`config.mk`:
```
export PLATFORM = asap7
export DESIGN_NAME = even_parity_gen
export DESIGN_NICKNAME = d
export VERILOG_FILES = /design/src/rtl/even_parity_gen.sv
export SDC_FILE = /design/constraint.sdc
export NUM_CORES = 1
export LEC_CHECK = 0
export BUFFER_PORTS_ARGS = -buffer_cell BUFx2_ASAP7_75t_R
export CORE_MARGIN = 1
export CORE_UTILIZATION = 50
export CORNER = BC
export CTS_CLUSTER_DIAMETER = 30
export DETAILED_ROUTE_END_ITERATION = 10
export PLACE_DENSITY = 0.79
export SLEW_MARGIN = 20
export SYNTH_ARGS = -nofsm -noshare
export SYNTH_HDL_FRONTEND = slang
export SYNTH_SLANG_ARGS = --single-unit
```
`constraint.sdc`:
```
# times in ps, capacitances in fF
create_clock -name clk -period 550 [get_ports clk]
set_clock_uncertainty 20 [all_clocks]
set_input_delay 27.5 -clock clk [delete_from_list [all_inputs] [get_ports clk]]
set_output_delay 27.5 -clock clk [all_outputs]
set_load 0.5 [all_outputs]
```
`src/rtl/even_parity_gen.sv`:
```
// Even-parity generator/checker: combinational parity of data_in, a registered
// {data, parity} word for the link, and a receive-side checker with saturating error count.
module even_parity_gen #(
  parameter int DATA_W    = 8,
  parameter int ERR_CNT_W = 16
) (
  input  logic                 clk,
  input  logic                 rst,
  input  logic [DATA_W-1:0]    data_in,
  input  logic                 in_valid,
  output logic                 parity,
  output logic [DATA_W:0]      data_out,
  output logic                 out_valid,
  input  logic [DATA_W:0]      chk_in,
  input  logic                 chk_valid,
  output logic                 chk_err,
  output logic [ERR_CNT_W-1:0] err_count
);

  // XOR reduction; a leading zero pad lets one helper serve both data and received words.
  function automatic logic odd_ones_f(input logic [DATA_W:0] word);
    odd_ones_f = ^word;
  endfunction

  logic                 data_par_s;
  logic                 chk_bad_s;
  logic                 cnt_sat_s;
  logic [DATA_W:0]      data_out_r;
  logic                 out_valid_r;
  logic                 chk_err_r;
  logic [ERR_CNT_W-1:0] err_count_r;

  assign data_par_s = odd_ones_f({1'b0, data_in});
  assign chk_bad_s  = odd_ones_f(chk_in);
  assign cnt_sat_s  = &err_count_r;

  assign parity    = data_par_s;
  assign data_out  = data_out_r;
  assign out_valid = out_valid_r;
  assign chk_err   = chk_err_r;
  assign err_count = err_count_r;

  // Generate path: capture {data, parity} when in_valid, otherwise hold the word.
  always_ff @(posedge clk) begin
    if (rst) begin
      data_out_r  <= '0;
      out_valid_r <= 1'b0;
    end else if (in_valid) begin
      data_out_r  <= {data_in, data_par_s};
      out_valid_r <= 1'b1;
    end else begin
      data_out_r  <= data_out_r;
      out_valid_r <= 1'b0;
    end
  end

  // Check path: flag odd words and count them, pinning the counter at all-ones.
  always_ff @(posedge clk) begin
    if (rst) begin
      chk_err_r   <= 1'b0;
      err_count_r <= '0;
    end else if (chk_valid) begin
      chk_err_r <= chk_bad_s;
      if (chk_bad_s && !cnt_sat_s) begin
        err_count_r <= err_count_r + ERR_CNT_W'(1);
      end else begin
        err_count_r <= err_count_r;
      end
    end else begin
      chk_err_r   <= 1'b0;
      err_count_r <= err_count_r;
    end
  end

endmodule

```
# Yosys cells after proc, flatten, opt, wreduce, memory -nomap -nowiden
# Index checks and enable logic that the tools add are counted.
# op_classes
n_addsub	1
mul	0
div	0
n_lt_le_gt_ge	0
n_eq_ne	0
shifts	0
muxes	1
n_bitwise	1
reduce_logical	7
# op_table
op	count
9-bit parity	2
16-bit by 1-bit adder with 16-bit output (second input constant)	1
16-bit AND reduction	1
2-bit AND reduction	1
2-bit OR reduction	1
1-bit logical AND	1
1-bit zero test	1
1-bit two-way mux	1
1-bit inverter	1
# word_totals
register_bits	27
latch_bits	0
mem_bits_rw	0
romBits	0
in_bits	21
out_inout_bits	28
elab_cells	14
memories	0

# Depth between registers and ports, before layout
# Gate-level depths: netlist of the first run.
# depth
ltp_word	4
ltp_mapped	8

# Least setup slack after synthesis of the first run
# OpenSTA, ideal clock, no wires.
# synth_path
path_kind	flip-flop to flip-flop
from	register err_count_r[10] (netlist: err_count[10])
to	register err_count_r[14] (netlist: err_count[14])
arrival_time_ps	214.4
required_ps	514.8
path_slack_ps	300.3
path_stages_with_launch	8
period_less_slack_ps	249.7
cell_sequence	DFFHQNx1 -> OR3x1 -> OR4x1 -> OR5x1 -> BUFx6f -> AND5x2 -> NAND3x1 -> AND3x2
# synth_via
elab_chain_cells	4
elab_cells_between_ends	5
# synth_lines
item	line	source
start: declaration	31	logic [ERR_CNT_W-1:0] err_count_r;
start signal: assignment	65	err_count_r <= err_count_r + ERR_CNT_W'(1);
start signal: assignment	67	err_count_r <= err_count_r;
start signal: assignment	71	err_count_r <= err_count_r;
branches (longest 4 deep; another with 16-bit by 1-bit adder with 16-bit output)	--	
# Parallel ways; which one is timed is not known.
# A chain may end at the register's enable or synchronous reset.

# Worst setup path in the final report of the first run
# layout_path
from	register err_count_r[10] (netlist: err_count[10])
to	register err_count_r[6] (netlist: err_count[6])
# layout_via
elab_chain_cells	4
# layout_lines
item	line	source
16-bit AND reduction	35	assign cnt_sat_s = &err_count_r;
1-bit zero test	64	if (chk_bad_s && !cnt_sat_s) begin
1-bit logical AND	64	
2-bit AND reduction (no source line)	--	
# No other way between the ends.

==> results.json, run 1 <==
{
  "area_growth_pct": 28.6,
  "num_antenna_cells": 0,
  "placed_area_um2": 24.6,
  "grt_use_total_pct": 6.89,
  "final_common_cell": "BUFx2",
  "worstHoldPathType": "in -> reg",
  "grt_pass1_wl_um": 616,
  "post-cts-setup-buffers": 0,
  "seq_area_um2": 7.87,
  "cts_buffers": 3,
  "setup_ws_ps": 283,
  "cts_tree": "built",
  "synth_seq_cells": 27,
  "chipWidth_um": 8.39,
  "cp_data_arrival_time_ps": 276,
  "drv_slew": 0,
  "syn_nets": 172,
  "r2r.worst_path.cells": 6,
  "setup_viol": 0,
  "status": "complete, no violations",
  "die_area_um2": 70.4,
  "drive_above_1_share_pct": 53.5,
  "yosysWarningCount": 1,
  "dp_slack_ps": 284,
  "dr.pass1.iters": 2,
  "nets": 235,
  "synth_seq_area_share_pct": 38.5,
  "ys_types": 31,
  "fmax_mhz": 3740,
  "slew-limit-headroom_pct": 65.5,
  "leakagePower_nw": 16.5,
  "globalRouteOverflowTotal": 0,
  "mostFrequentLayoutCells": "BUFx2, INVx1, DFFHQNx1",
  "rsz0062_at_grt": "false",
  "clk_pin_slew_ps": 33,
  "start_kind": "register",
  "drt-total-wl_um": 369,
  "syn_inst": 151,
  "worstHoldPathCells": 4,
  "cap_violations": 0,
  "clock_latency_ps": 37,
  "regToRegSetupSlack_ps": 283,
  "grt_max_degree": 23,
  "synth_compound_area_share_pct": 12.6,
  "gp_congestion": 0.492,
  "instances_no_fill": 259,
  "via_per_inst": 5.58,
  "layout_min_cycle_time_ps": 267,
  "clock_path_buffers": 2,
  "p_total_mw": 0.163,
  "num_vias": 1445,
  "tightest_slew_ps": 110,
  "synth_top_area_share_pct": 38.5,
  "synth_comb_area_leader": "simple AND/OR/NAND/NOR gates",
  "finalCritPeriodShare_pct": 48.6,
  "syn_area_um2": 20.4,
  "placed_cells": 238,
  "multi_input_area_um2": 10.5,
  "drc_errors": 0,
  "io_pins": 49,
  "timing.critical_path.to_type": "register",
  "wl_per_cell_um": 1.42,
  "synth_fa_ha_area_share_pct": 0,
  "fill_cells": 213,
  "powerDensity_mw_per_mm2": 6220,
  "crit_fanout": 8,
  "setup_tns_ps": 0,
  "coreArea_um2": 39.2,
  "fin_area_um2": 26.3,
  "cts_resized": 0,
  "rows": 23,
  "ant_nets": 0,
  "worstSetupEndpoint": "err_count[6]",
  "portBuffers": 48,
  "worstReg2RegEnd": "err_count[6]",
  "start_util_pct": 52.1,
  "dp_hpwl_um": 293,
  "syn_area_per_cell_um2": 0.135,
  "post-route-util_pct": 67.0,
  "synth_top_cell_by_area": "DFFHQNx1",
  "worstSetupStartpoint": "err_count[10]",
  "r2r-start": "err_count[10]",
  "netlist_top_cells_area": "DFFHQNx1, XNOR2x2, INVx1, OA211x2, NAND2x1",
  "drt_iter0_markers": 16,
  "die_h_um": 8.39,
  "crit_type": "reg -> reg",
  "htreeDepth": 1,
  "required_ps": 559,
  "first_global_vias": 1517,
  "cts_root_buffer": "BUFx2",
  "hold_violations": 0,
  "clock_sinks": 27,
  "synth-xor-area-share_pct": 15.8,
  "synth-simple-area-share_pct": 23.1,
  "timing.hold.ws_ps": 1.31,
  "ir_worst_vdd_mv": 2.58
}
[registers in the layout, indices dropped and copies added (netlist names)]
name / count
err_count: 16
data_out: 9
chk_err: 1
out_valid: 1
[worst max-delay path, cell delays in order (launching register included)]
cell	delay [ps]
DFFHQNx1	47
OR3x1	26
OR4x1	31
OR5x1	52
AND5x2	41
NAND3x2	19
AND3x2	22
[cell usage after synthesis, drive strengths merged]
master  number
INV         31
OR2          1
OR4          2
OR5          1
NAND2       10
DFFHQN      27
AOI21        4
NOR2         3
XNOR2       19
AOI211       1
NOR3         1
AO21         4
AND2         6
NAND3        3
OA21         1
AOI221       1
OR3          2
AND5         1
AND4         5
BUF          7
XOR2         1
OAI21        2
OA211        9
AND3         9
[where the power goes]
group,internal (mW),switching (mW)
Clock,0.0199,0.0224
Sequential,0.0782,0.00219
Combinational,0.0245,0.0163
Total,0.123,0.0408
[kinds of logic (layout without fill, tap and decap cells)]
| family | count (synthesis) | count (layout) |
|---|---|---|
| DFF | 27 | 27 |
| AOI/OAI and AO/OA | 22 | 22 |
| buffers and inverters | 38 | 100 |
| xor gates and xnor gates | 20 | 20 |
| and+or+nand+nor | 44 | 44 |
[per-layer routing]
layer / routed length, um / vias up / track usage [%]
M5: 28 / 0 / 3.40
M3: 175 / 66 / 14.3
M7: 0 / - / 0
M2: 127 / 746 / 12.5
M6: 0 / 0 / 0
M1: - / 605 / -
M4: 38 / 28 / 3.60
[area by class of cell]
cell class | count | share of cell area [%]
clock buffer | 4 | 1.72
multi-input combinational | 86 | 40.0
inverter | 31 | 5.16
sequential | 27 | 30.0
tap | 46 | 5.11
timing repair buffer | 65 | 18.0
[what timing repair did]
item | in CTS | in global routing
hold buffers | 14 | 3
endpoints found under the hold margin | 15 | 3
setup endpoints to repair | 0 | 0
[worst min-delay path by stage]
stage	start	end
CTS	data_in[0]	data_out[1]
global placement	err_count[15]	err_count[15]
finish	rst	err_count[0]
floorplan	in_valid	out_valid
detailed placement	err_count[15]	err_count[15]
global route	data_in[6]	data_out[7]
No activity file was read; power rests on OpenSTA's default activity.
==> run 2: changes to the inputs <==
clock period = 260 ps   (was 550 ps; I/O delays follow)
==> run 2 against run 1 <==
  * Wire length up 13%
  * Sequential power up 110%
  * Register-to-register slack worse by 280 ps
  * Critical path type unchanged
  * Largest cell class unchanged
  * Largest power group unchanged
==> results.json, run 2 (same netlist as run 1, synthesis figures left out) <==
{
  "status": "complete, no violations",
  "dp_hpwl_um": 301,
  "start_kind": "register",
  "min_to": "out_valid",
  "r2r-start": "err_count[10]",
  "min_from": "in_valid",
  "regToRegSetupSlack_ps": 5,
  "start_util_pct": 52.1,
  "path_cells": "OR3x1 -> OR4x1 -> OR5x1 -> AND5x2 -> NAND3x2 -> AND3x2",
  "cp_data_arrival_time_ps": 263,
  "r2r.worst_path.cells": 6,
  "power.share.clock_pct": 20.5,
  "worstReg2RegEnd": "err_count[6]",
  "via_per_inst": 5.53,
  "clock_sinks": 27,
  "num_antenna_cells": 0,
  "tightest_slew_ps": 110,
  "p_sw_mw": 0.0880,
  "die_area_um2": 70.4,
  "drive_above_1_share_pct": 57.3,
  "dr.pass1.iters": 4,
  "drt-total-wl_um": 416,
  "clock_path_buffers": 2,
  "coreArea_um2": 39.2,
  "crit_type": "reg -> reg",
  "rows": 23,
  "setup_tns_ps": 0,
  "grt_use_total_pct": 7.91,
  "cts_root_buffer": "BUFx2",
  "crit_fanout": 7,
  "chipWidth_um": 8.39,
  "power.share.sequential_pct": 51.4,
  "leakagePower_nw": 17.4,
  "timing.critical_path.to_type": "register",
  "htreeDepth": 1,
  "grt_max_degree": 23,
  "clock_latency_ps": 38,
  "first_global_vias": 1654,
  "largest_reg_flops": 16,
  "setup_ws_ps": 5.23,
  "grt_pass1_wl_um": 697,
  "worstHoldPathCells": 5,
  "gp_congestion": 0.490,
  "slew-limit-headroom_pct": 65.6,
  "fmax_mhz": 3930,
  "clk_pin_slew_ps": 34,
  "mostFrequentLayoutCells": "BUFx2, INVx1, DFFHQNx1",
  "wl_per_cell_um": 1.50,
  "required_ps": 268,
  "slowest_stage": "DFFHQNx1",
  "drv_slew": 0,
  "area_growth_pct": 34.8,
  "post-route-util_pct": 70.2,
  "io_pins": 49,
  "cts_tree": "built",
  "portBuffers": 48,
  "ir_worst_vdd_mv": 4.81,
  "final_common_cell": "BUFx2",
  "p_comb_share_pct": 28.1,
  "cts_resized": 0,
  "powerDensity_mw_per_mm2": 12000,
  "globalRouteOverflowTotal": 0,
  "hold_violations": 0,
  "rsz0062_at_grt": "false",
  "swShare_pct": 26.6,
  "critPathMaxStageDelay_ps": 47,
  "num_vias": 1537,
  "cap_violations": 0,
  "nets": 254,
  "worstHoldPathType": "in -> reg",
  "finalCritPeriodShare_pct": 98.0,
  "die_h_um": 8.39,
  "cts_buffers": 3,
  "drt_iter0_markers": 53,
  "ant_nets": 0,
  "drc_errors": 0,
  "dp_slack_ps": 6.71,
  "layout_min_cycle_time_ps": 255,
  "setup_viol": 0,
  "p_int_mw": 0.243
}
[run 2: cell types whose count changed in the layout (fill, tap and decap cells not counted), sizes merged]
cell / delta
BUF: +19
[run 2: area by class of cell]
cell class                 instances  area [um^2]
multi-input combinational         86         10.5
inverter                          31         1.36
clock buffer                       4        0.292
fill                             213         11.7
timing repair buffer              84         6.15
sequential                        27         7.87
tap                               46         1.34
[run 2: worst max path at each step]
| stage | slack, ps | start | cells past startpoint | to |
|---|---|---|---|---|
| detailed placement | 7 | err_count[10] | 6 | err_count[14] |
| CTS | 6 | err_count[10] | 6 | err_count[6] |
| global placement | 11 | err_count[10] | 6 | err_count[14] |
| global route | 0.2 | err_count[10] | 6 | err_count[6] |
| floorplan | 10 | err_count[10] | 7 | err_count[14] |
| finish | 5 | err_count[10] | 6 | err_count[6] |
[run 2: timing repair]
item,in CTS,in global routing
setup buffers,0,1
hold buffers,33,1
setup endpoints to repair,0,2
hold endpoints to repair,16,1
[run 2: critical path, delay by kind of cell (launching register included)]
family / cells / cell delay (ps)
DFF: 1 / 47
and+or+nand+nor: 6 / 177
[run 2: through the flow]
stage / area (um^2) / power [mW] / std cells / hold WS, ps
final: 27.5 / 0.331 / 278 / 2.75
after global routing: 27.5 / 0.340 / 278 / 1.04
after CTS: 27.4 / 0.330 / 276 / 0.117
after detailed placement: 24.7 / 0.257 / 239 / 9.61
after global placement: 24.7 / 0.255 / 239 / 9.33
after floorplan: 20.4 / 0.234 / 151 / -4.05
[run 2: power groups by stage]
stage	sequential, mW	clock (mW)	combinational, mW
after global routing	0.171	0.0722	0.0968
final	0.170	0.0677	0.0931
after detailed placement	0.176	0	0.0808
after CTS	0.170	0.0675	0.0925
after global placement	0.176	0	0.0792
after floorplan	0.176	0	0.0587
[run 2: per-layer routing]
metal / routed length, um / share of wire, % / GRT usage, %
M4: 41 / 9.9 / 3.90
M7: 0 / 0 / 0
M3: 219 / 53 / 17.5
M6: 0 / 0 / 0
M5: 24 / 5.8 / 3.21
M2: 131 / 31 / 14.0
==> run 3: changes to the inputs <==
CELL_PAD_IN_SITES_DETAIL_PLACEMENT = 2   (was default)
CELL_PAD_IN_SITES_GLOBAL_PLACEMENT = 2   (was default)
CORE_UTILIZATION = 32   (was 50)
PLACE_DENSITY = 0.8   (was 0.79)
==> run 3 against run 2 <==
  * Combinational power grew 0.6%
  * Critical path depth is the same
  * Global-route usage shrank 1.8 points
  * Die area grew 42%
  * Maximum frequency grew 1.3%
  * Sequential power is essentially flat
  * Register-to-register slack gained 3 ps
  * Critical path type unchanged
  * Highest routed layer unchanged
==> results.json, run 3 (same netlist as run 1, synthesis figures left out) <==
{
  "cts_tree": "built",
  "ir_worst_vdd_mv": 2.78,
  "drt-total-wl_um": 473,
  "timing.hold.ws_ps": 1.37,
  "clk_pin_slew_ps": 41,
  "htreeDepth": 1,
  "start_kind": "register",
  "setup_viol": 0,
  "clock_latency_ps": 41,
  "rsz0062_at_grt": "false",
  "num_antenna_cells": 0,
  "cts_buffers": 3,
  "powerDensity_mw_per_mm2": 12000,
  "start_util_pct": 32.9,
  "io_pins": 49,
  "slew-limit-headroom_pct": 65.8,
  "cts_resized": 0,
  "drt-m2-wl_um": 184,
  "grt_max_degree": 23,
  "status": "complete, no violations",
  "grt_use_total_pct": 6.13,
  "swShare_pct": 28.4,
  "mostFrequentLayoutCells": "BUFx2, INVx1, DFFHQNx1",
  "num_vias": 1541,
  "path_cells": "OR4x1 -> OR2x2 -> OR5x1 -> AND5x2 -> NAND3x1 -> AND3x2",
  "via_per_inst": 5.24,
  "cap_violations": 0,
  "drive_above_1_share_pct": 58.1,
  "critPathMaxStageDelay_ps": 50,
  "portBuffers": 48,
  "p_sw_mw": 0.0964,
  "p_comb_share_pct": 27.6,
  "leakagePower_nw": 18.0,
  "hold_violations": 0,
  "wl_m4_um": 28,
  "finalCritPeriodShare_pct": 96.7,
  "p_int_mw": 0.243,
  "wl_m3_um": 234,
  "final_common_cell": "BUFx2",
  "slowest_stage": "DFFHQNx1",
  "required_ps": 270,
  "dp_hpwl_um": 326,
  "setup_tns_ps": 0,
  "drt_iter0_markers": 9,
  "wl_per_cell_um": 1.61,
  "clock_path_buffers": 2,
  "rows": 29,
  "dr.pass1.iters": 3,
  "crit_type": "reg -> reg",
  "coreArea_um2": 62.2,
  "worstHoldPathType": "in -> reg",
  "timing.critical_path.to_type": "register",
  "chipWidth_um": 9.99,
  "cp_data_arrival_time_ps": 262,
  "largest_reg_flops": 16,
  "area_growth_pct": 38.3,
  "die_h_um": 9.99,
  "power.share.clock_pct": 22.1,
  "gp_congestion": 0.530,
  "ant_nets": 0,
  "clock_sinks": 27,
  "power.share.sequential_pct": 50.3,
  "tightest_slew_ps": 110,
  "drc_errors": 0,
  "grt_pass1_wl_um": 779,
  "globalRouteOverflowTotal": 0,
  "cts_root_buffer": "BUFx2",
  "layout_min_cycle_time_ps": 252,
  "drv_slew": 0,
  "crit_fanout": 7,
  "die_area_um2": 99.8,
  "first_global_vias": 1694,
  "fmax_mhz": 3980,
  "nets": 258
}
run 3: changes by cell type in the layout (fill, tap and decap cells not counted):
cell   delta
BUFx3     +3
INVx6     +1
run 3: worst max-delay path, delay by kind of cell (launching register included):
| family | cells | cell delay, ps |
|---|---|---|
| flip-flops | 1 | 50 |
| AND/OR/NAND/NOR | 6 | 169 |
run 3: per-layer routing:
metal	vias up	part of all wire, %	global-route usage, %
M7	-	0	0
M6	0	0	0
M5	0	5.3	2.57
M4	27	5.9	1.89
M3	53	49	13.1
M2	811	39	12.1
M1	650	-	-
run 3: metrics by stage:
stage | total power, mW | setup WS (ps) | instance area, um^2 | std cells | util, %
2_1_floorplan | 0.234 | 10.3 | 20.4 | 151 | -
3_3_place_gp | 0.256 | 7.67 | 25.1 | 252 | 40.4
3_5_place_dp | 0.257 | 4.97 | 25.1 | 252 | 40.4
4_1_cts | 0.339 | 2.35 | 28.0 | 291 | 45.0
5_1_grt | 0.350 | 3.85 | 28.3 | 294 | 45.5
6_report | 0.339 | 8.47 | 28.3 | 294 | 45.5
run 3: path summary, 6_finish.rpt:
kind,from,end,slack (ps),cells after the start
max,err_count[1],err_count[14],8,6
min,rst,err_count[7],1,5
max reg2reg,err_count[1],err_count[14],8,6
min reg2reg,err_count[7],err_count[7],25,1
run 3: cell type report:
type | count | area (um^2)
tap | 58 | 1.69
sequential | 27 | 7.87
fill | 445 | 33.9
timing repair buffer | 88 | 6.49
inverter | 31 | 1.36
multi-input combinational | 86 | 10.5
clock inverter | 1 | 0.117
clock buffer | 3 | 0.219
run 3: what timing repair did:
item,4_1_cts,5_1_grt
endpoints found under the setup margin,0,2
setup buffers,0,3
hold endpoints to repair,17,0
hold buffers,35,0
run 3: power groups by stage:
stage | sequential [mW] | combinational, mW | clock (mW)
after floorplan | 0.176 | 0.0587 | 0
after global placement | 0.176 | 0.0802 | 0
after detailed placement | 0.176 | 0.0808 | 0
after CTS | 0.170 | 0.0934 | 0.0758
after global routing | 0.171 | 0.0986 | 0.0800
final | 0.170 | 0.0937 | 0.0750
